## config.mk

```make
export PLATFORM = ihp-sg13g2
export DESIGN_NAME = mux_2x1
export DESIGN_NICKNAME = d
export VERILOG_FILES = /design/src/rtl/mux_2x1.sv
export SDC_FILE = /design/constraint.sdc
export NUM_CORES = 1
export LEC_CHECK = 0
export BUFFER_PORTS_ARGS = -buffer_cell sg13g2_buf_2
export CORE_MARGIN = 20
export CORE_UTILIZATION = 51
export DETAILED_ROUTE_END_ITERATION = 12
export PLACE_DENSITY = 0.91
export SKIP_LAST_GASP = 1
export SYNTH_ARGS = -nofsm -noshare
export SYNTH_HDL_FRONTEND = slang
export SYNTH_SLANG_ARGS = --single-unit
```

## constraint.sdc

```tcl
create_clock -name clk -period 1 [get_ports clk]
set_input_delay 0.05 -clock clk [delete_from_list [all_inputs] [get_ports clk]]
set_output_delay 0.05 -clock clk [all_outputs]
set_load 0.05 [all_outputs]
```

## src/rtl/mux_2x1.sv

```systemverilog
// Registered 2:1 multiplexer with a configurable-depth output pipeline.
// Stage 0 captures the mux result, in_valid and sel. Each later stage copies the
// stage before it. The last stage drives the outputs. en freezes the whole pipe,
// and rst clears it synchronously. rst takes priority over en.
module mux_2x1 #(
  parameter int unsigned WIDTH   = 32,
  parameter int unsigned LATENCY = 1
) (
  input  logic             clk,
  input  logic             rst,
  input  logic             en,
  input  logic             in_valid,
  input  logic [WIDTH-1:0] data0,
  input  logic [WIDTH-1:0] data1,
  input  logic             sel,
  output logic [WIDTH-1:0] data_out,
  output logic             out_valid,
  output logic             sel_out
);

  // Index 0 of each chain is the new sample. Index k is the output of stage k-1.
  // Using the chains keeps every slice constant, including when LATENCY == 1.
  logic [LATENCY:0][WIDTH-1:0]   data_chain;
  logic [LATENCY:0]              valid_chain;
  logic [LATENCY:0]              sel_chain;

  logic [LATENCY-1:0][WIDTH-1:0] data_q, data_d;
  logic [LATENCY-1:0]            valid_q, valid_d;
  logic [LATENCY-1:0]            sel_q, sel_d;

  // Next state: the selected operand enters stage 0, and every stage shifts down one.
  always_comb begin
    data_chain  = {data_q, (sel ? data1 : data0)};
    valid_chain = {valid_q, in_valid};
    sel_chain   = {sel_q, sel};
    data_d      = data_chain[LATENCY-1:0];
    valid_d     = valid_chain[LATENCY-1:0];
    sel_d       = sel_chain[LATENCY-1:0];
  end

  // Pipeline registers. A reset clears everything in flight. en gates the shift.
  always_ff @(posedge clk) begin
    if (rst) begin
      data_q  <= '0;
      valid_q <= '0;
      sel_q   <= '0;
    end else if (en) begin
      data_q  <= data_d;
      valid_q <= valid_d;
      sel_q   <= sel_d;
    end
  end

  assign data_out  = data_q[LATENCY-1];
  assign out_valid = valid_q[LATENCY-1];
  assign sel_out   = sel_q[LATENCY-1];

endmodule

```

==> results of run 1 <==
## per-layer routing
layer / vias up / wire length [um] / part of all wire [%] / track usage (%)
Metal1: 979 / - / - / -
Metal2: 792 / 4580 / 57 / 19.9
Metal4: 0 / 283 / 3.5 / 0
Metal3: 51 / 3150 / 39 / 10.3
Metal5: - / 0 / 0 / 0
## timing repair
action | in CTS | in global routing
endpoints found under the hold margin | 2 | 0
setup buffers | 0 | 0
hold buffers | 1 | 0
## cell usage after synthesis, drive strengths merged
master / count
o21ai: 64
a21oi: 34
dfrbpq: 34
nand2b: 34
buf: 18
nand2: 2
inv: 1
tiehi: 1
## stage by stage
step / total power, mW / hold slack, ns / setup slack, ns / utilization (%) / instances
CTS: 3.23 / 0.00280 / 0.175 / 71.8 / 355
global route: 3.33 / 0.00650 / 0.111 / 71.8 / 355
finish: 3.22 / 0.00913 / 0.176 / 71.8 / 355
floorplan: 2.39 / 0.103 / 0.418 / - / 221
global placement: 2.54 / 0.185 / 0.271 / 69.0 / 339
detailed placement: 2.57 / 0.189 / 0.237 / 69.0 / 339
## registers in the layout, summed over array words and instances, names as in the netlist
name,flops
out_valid,1
data_out,32
sel_out,1
## worst max path at each step
stage | start | to | slack, ns | cells after the start
global route | rst | data_out[10] | 0.11 | 6
detailed placement | en | data_out[2] | 0.24 | 5
finish | rst | data_out[8] | 0.18 | 6
floorplan | out_valid | out_valid | 0.42 | 2
global placement | en | data_out[17] | 0.27 | 5
CTS | rst | data_out[8] | 0.18 | 6
## logic make-up (layout without fill, tap and decap cells)
family                 count (synthesis)  after routing  synth area share, %
other                                  1             34                0.211
AO/OA/AOI/OAI                         98             98                 25.9
buffers and inverters                 19            153                 12.9
flip-flops                            34             34                 48.4
AND/OR/NAND/NOR                       36             36                 12.6
## power groups by stage
stage | Clock (mW) | Combinational [mW] | Sequential, mW
after floorplan | 0 | 0.240 | 2.15
after global placement | 0 | 0.553 | 1.99
after detailed placement | 0 | 0.568 | 2.00
after CTS | 0.683 | 0.572 | 1.98
after global routing | 0.730 | 0.614 | 1.98
final | 0.668 | 0.573 | 1.98
## tightest hold or removal path, delay by kind of cell
kind            cells  cell delay, ns
simple gates        1            0.04
compound gates      1            0.05
buf+inv             1            0.06
## final cells by class
cell class                      instances  area, um2
Timing Repair Buffer                  137       1240
Clock inverter                          6       32.7
Sequential cell                        34       1670
Inverter                                1       7.26
Multi-Input combinational cell        134       1320
Tie cell                               34        247
Fill cell                             316       1830
Clock buffer                            9        131
==> impl_metrics.yaml, run 1 <==
status:
  outcome: "complete, no violations"
clock_network:
  cts_buffers: 9
  clock-sinks: 34
  cts.path.max_buffers: 2
  clk_latency_ns: 0.21
  cts_resized: 0
  cts_tree: "done"
  path_clk_slew_ns: 0.04
  cts_root_buffer: "buf_4"
  htree_levels: 3
worst_setup_path:
  end_kind: "flip-flop"
  worstReg2RegStart: "data_out[2]"
  startpoint_type: "input port"
  worstRegToRegCells: 2
  cp_slowest_stage_delay_ns: 0.36
  r2r_slack_ns: 0.52
  crit_arrival_ns: 0.91
  cp_top_family: "buffers and inverters"
  path_class: "input port to flip-flop"
  crit_slowest_cell: "dlygate4sd3_1"
  timing.rr.end: "data_out[2]"
  critPathBufInv: 4
  crit_path_cell_trace: "dlygate4sd3_1, buf_2, inv_2, buf_1, o21ai_1, a21oi_1"
  cp.required_ns: 1.09
  critPathMaxFanout: 8
final_layout:
  nets: 420
  final_cell_mix: "buf_2, o21ai_1, a21oi_1, dfrbpq_1, tiehi"
  areaGrowthSynthToFinish_pct: 35.2
  final_common_cell: "buf_2"
  diodes: 0
  layout-drive-gt1-share_pct: 39.2
  stdcell_area_mm2: 0.00465
worst_hold_path:
  hold_path.class: "input port to flip-flop"
  hold_end: "out_valid"
  worstHoldStart: "in_valid"
  holdPathStages: 3
power:
  switching_share_pct: 21.8
  comb_power_share_pct: 17.8
  p_sw_mw: 0.700
  clkPwrFrac_pct: 20.8
  irDropWorstVdd_uv: 6210
  leakage_nw: 146
  seqPwrFrac_pct: 61.4
  p_int_mw: 2.52
  pwr_density_cell_mw_per_mm2: 692
drt:
  postRouteWirelength_mm: 8.01
  ant_nets: 0
  wl_per_cell_um: 22.6
  drtIter0Drc: 126
  routed_via_density: 5.13
  vias: 1822
  first_pass_iters: 4
  drc: 0
timing:
  setup_tns_ns: 0
  drv_fanout: 0
  fin_crit_ns: 0.824
  slew_viol_final: 0
  setup_viol: 0
  fin_skew_ns: 0
  tightest_slew_ns: 0.158
  maxSlewHeadroom_pct: 93.7
  final_hold_viol_count: 0
  fmax_mhz: 1210
  post-route-period-util_pct: 82.4
  rsz0062_at_grt: "false"
synth:
  ys_seq_area_share_pct: 48.4
  yosysUniqueCellTypes: 12
  syn_area_mm2: 0.00344
  synth_seq_cells: 34
  synth_top_area_share_pct: 48.4
  synthCells: 188
  syn_avg_cell_area_um2: 18.3
  synth_area_leader_cell: "dfrbpq_1"
  synth_warnings: 1
  ys_top_cells_by_area: "dfrbpq_1, o21ai_1, a21oi_1, nand2b_2, buf_16"
place:
  hpwl_mm: 6.88
  dpl_cell_area_mm2: 0.00447
  finalWeightedCongestion: 0.572
  port_buffers: 102
global_route:
  grt_usage_pct: 7.26
  antenna_found_initial: 0
  grt_overflow: 0
  grt_pass1_vias: 1824
  grt_pass1_wl_mm: 11.6
  grt_max_degree: 9
die:
  die-area_mm2: 0.0149
  initial_utilization_pct: 53.1
  fp-row-count: 21
  io-pin-count: 103
  fp.dieH_um: 122
  die_w_um: 122
  taps: 0
  core_mm2: 0.00648
flow_run:
  cap_violations: 0
Note: power is estimated with default switching activity, not from simulation.
==> inputs of run 2 (changes only) <==
- ABC_AREA: not set -> 1
- PLACE_DENSITY: 0.91 -> 0.86
- clock period: 1 -> 0.8 ns (I/O delays scaled with it)
==> impl_metrics.yaml, run 2 <==
clock_network:
  cts.path.max_buffers: 2
  cts_setup_buffers: 0
  cts_root_buffer: "buf_4"
  cts_tree: "done"
  clk_latency_ns: 0.22
  htree_levels: 3
  cts_resized: 0
  path_clk_slew_ns: 0.04
  clock-sinks: 34
  hold_buffers: 1
  cts_buffers: 9
drt:
  postRouteWirelength_mm: 9.68
  routed_via_density: 4.41
  drtIter0Drc: 68
  drc: 0
  vias: 1989
  ant_nets: 0
  wl_per_cell_um: 21.5
  first_pass_iters: 4
synth:
  synth_area_leader_cell: "dfrbpq_1"
  synthCells: 285
  synth_commonest_cells: "nor2b_2, nand2_2, nand2_1"
  syn_area_mm2: 0.00471
  ys_top_cells_by_area: "dfrbpq_1, nor2b_2, nand2_2, a21oi_2, buf_16"
  syn_avg_cell_area_um2: 16.5
  ys_seq_area_share_pct: 35.3
  synth_warnings: 1
  yosysMostFrequentCell: "nor2b_2"
  synth_seq_cells: 34
  synthFlopType: "dfrbpq_1"
  synth_top_area_share_pct: 35.3
  yosysUniqueCellTypes: 14
timing:
  fmax_mhz: 1620
  rsz0062_at_grt: "false"
  fin_crit_ns: 0.619
  final_hold_viol_count: 0
  fin_skew_ns: 0
  tightest_slew_ns: 0.228
  slew_viol_final: 0
  maxSlewHeadroom_pct: 90.9
  setup_viol: 0
  drv_fanout: 0
  worst_slack_ns: 0.181
  post-route-period-util_pct: 77.3
  setup_tns_ns: 0
final_layout:
  areaGrowthSynthToFinish_pct: 24.3
  largest_reg_flops: 32
  nets: 516
  layout-drive-gt1-share_pct: 61.9
  diodes: 0
  final_cell_mix: "buf_2, nor2b_2, nand2_2"
  final_common_cell: "buf_2"
die:
  taps: 0
  fp.dieH_um: 136
  fp-row-count: 24
  die-area_mm2: 0.0185
  die_w_um: 136
  core_mm2: 0.00867
  io-pin-count: 103
  initial_utilization_pct: 54.4
status:
  outcome: "complete, no violations"
worst_setup_path:
  cp_top_family: "flip-flops"
  path_class: "flip-flop to output pin"
  worstRegToRegCells: 3
  critPathMaxFanout: 2
  cp-startpoint: "data_out[23]"
  startpoint_type: "flip-flop"
  path_depth: 1
  critPathBufInv: 1
  end_kind: "output pin"
  cp_slowest_stage_delay_ns: 0.20
  cp.required_ns: 0.76
  crit_path_cell_trace: "buf_2"
  worstReg2RegStart: "data_out[23]"
  crit_slowest_cell: "dfrbpq_1"
  crit_arrival_ns: 0.58
power:
  leakage_nw: 218
  irDropWorstVdd_uv: 16800
  power_mw: 4.32
  pwr_density_cell_mw_per_mm2: 737
global_route:
  grt_pass1_wl_mm: 14.5
  grt_max_degree: 9
  grt_usage_pct: 7.32
  grt_overflow: 0
  antenna_found_initial: 0
  grt_pass1_vias: 2209
worst_hold_path:
  hold_path.class: "input port to flip-flop"
  worstHoldStart: "data0[2]"
  holdPathStages: 5
place:
  hpwl_mm: 8.13
  finalWeightedCongestion: 0.549
  port_buffers: 102
  place_ws_ns: 0.0605
flow_run:
  cap_violations: 0
[run 2: cell count changes in the layout (fill, tap and decap cells not counted), sizes merged]
cell	delta
o21ai	-62
nor2b	+64
nand2b	-34
buf	-1
nand2	+94
inv	+35
[run 2: area by class of cell]
type                       instances  area [um2]
fill                             453        2810
multi-input combinational        196        2200
sequential                        34        1670
timing repair buffer             136        1330
inverter                          36         254
tie                               34         247
clock buffer                       9         131
clock inverter                     6        32.7
[run 2: worst paths after layout]
check	end	slack, ns
setup / recovery	data_out[23]	0.18
setup reg to reg	data_out[23]	0.26
hold / removal	data_out[2]	0.06
hold reg to reg	out_valid	0.34
[run 2: metrics by stage]
stage	hold slack (ns)	instance area, um2	instances	utilization (%)
after global routing	0.0427	5860	451	67.6
after detailed placement	0.227	5680	435	65.5
final	0.0648	5860	451	67.6
after CTS	0.0545	5860	451	67.6
after floorplan	0.143	4950	318	-
after global placement	0.218	5680	435	65.5
[run 2: routing by layer]
layer	wire [um]	global-route usage (%)	vias up
Metal5	0	0	-
Metal4	113	0	0
Metal3	3790	10.2	15
Metal2	5780	20.3	803
Metal1	-	-	1171
[run 2: report_power, final]
part	switching, mW	internal [mW]
clock network	0.430	0.435
logic	0.550	0.441
registers	0.0345	2.43
total	1.02	3.30
[run 2: cell families after synthesis]
| group | after synthesis | share of synthesized area [%] |
|---|---|---|
| buffers and inverters | 54 | 17.9 |
| flip-flops | 34 | 35.3 |
| AO/OA/AOI/OAI | 36 | 10.4 |
| other | 1 | 0.154 |
| AND/OR/NAND/NOR | 160 | 36.2 |
[run 2: worst min-delay path, stage by stage]
cell	delay, ns
buf_2	0.06
nand2_2	0.03
nand2_2	0.04
nor2b_2	0.05
nor2b_2	0.03
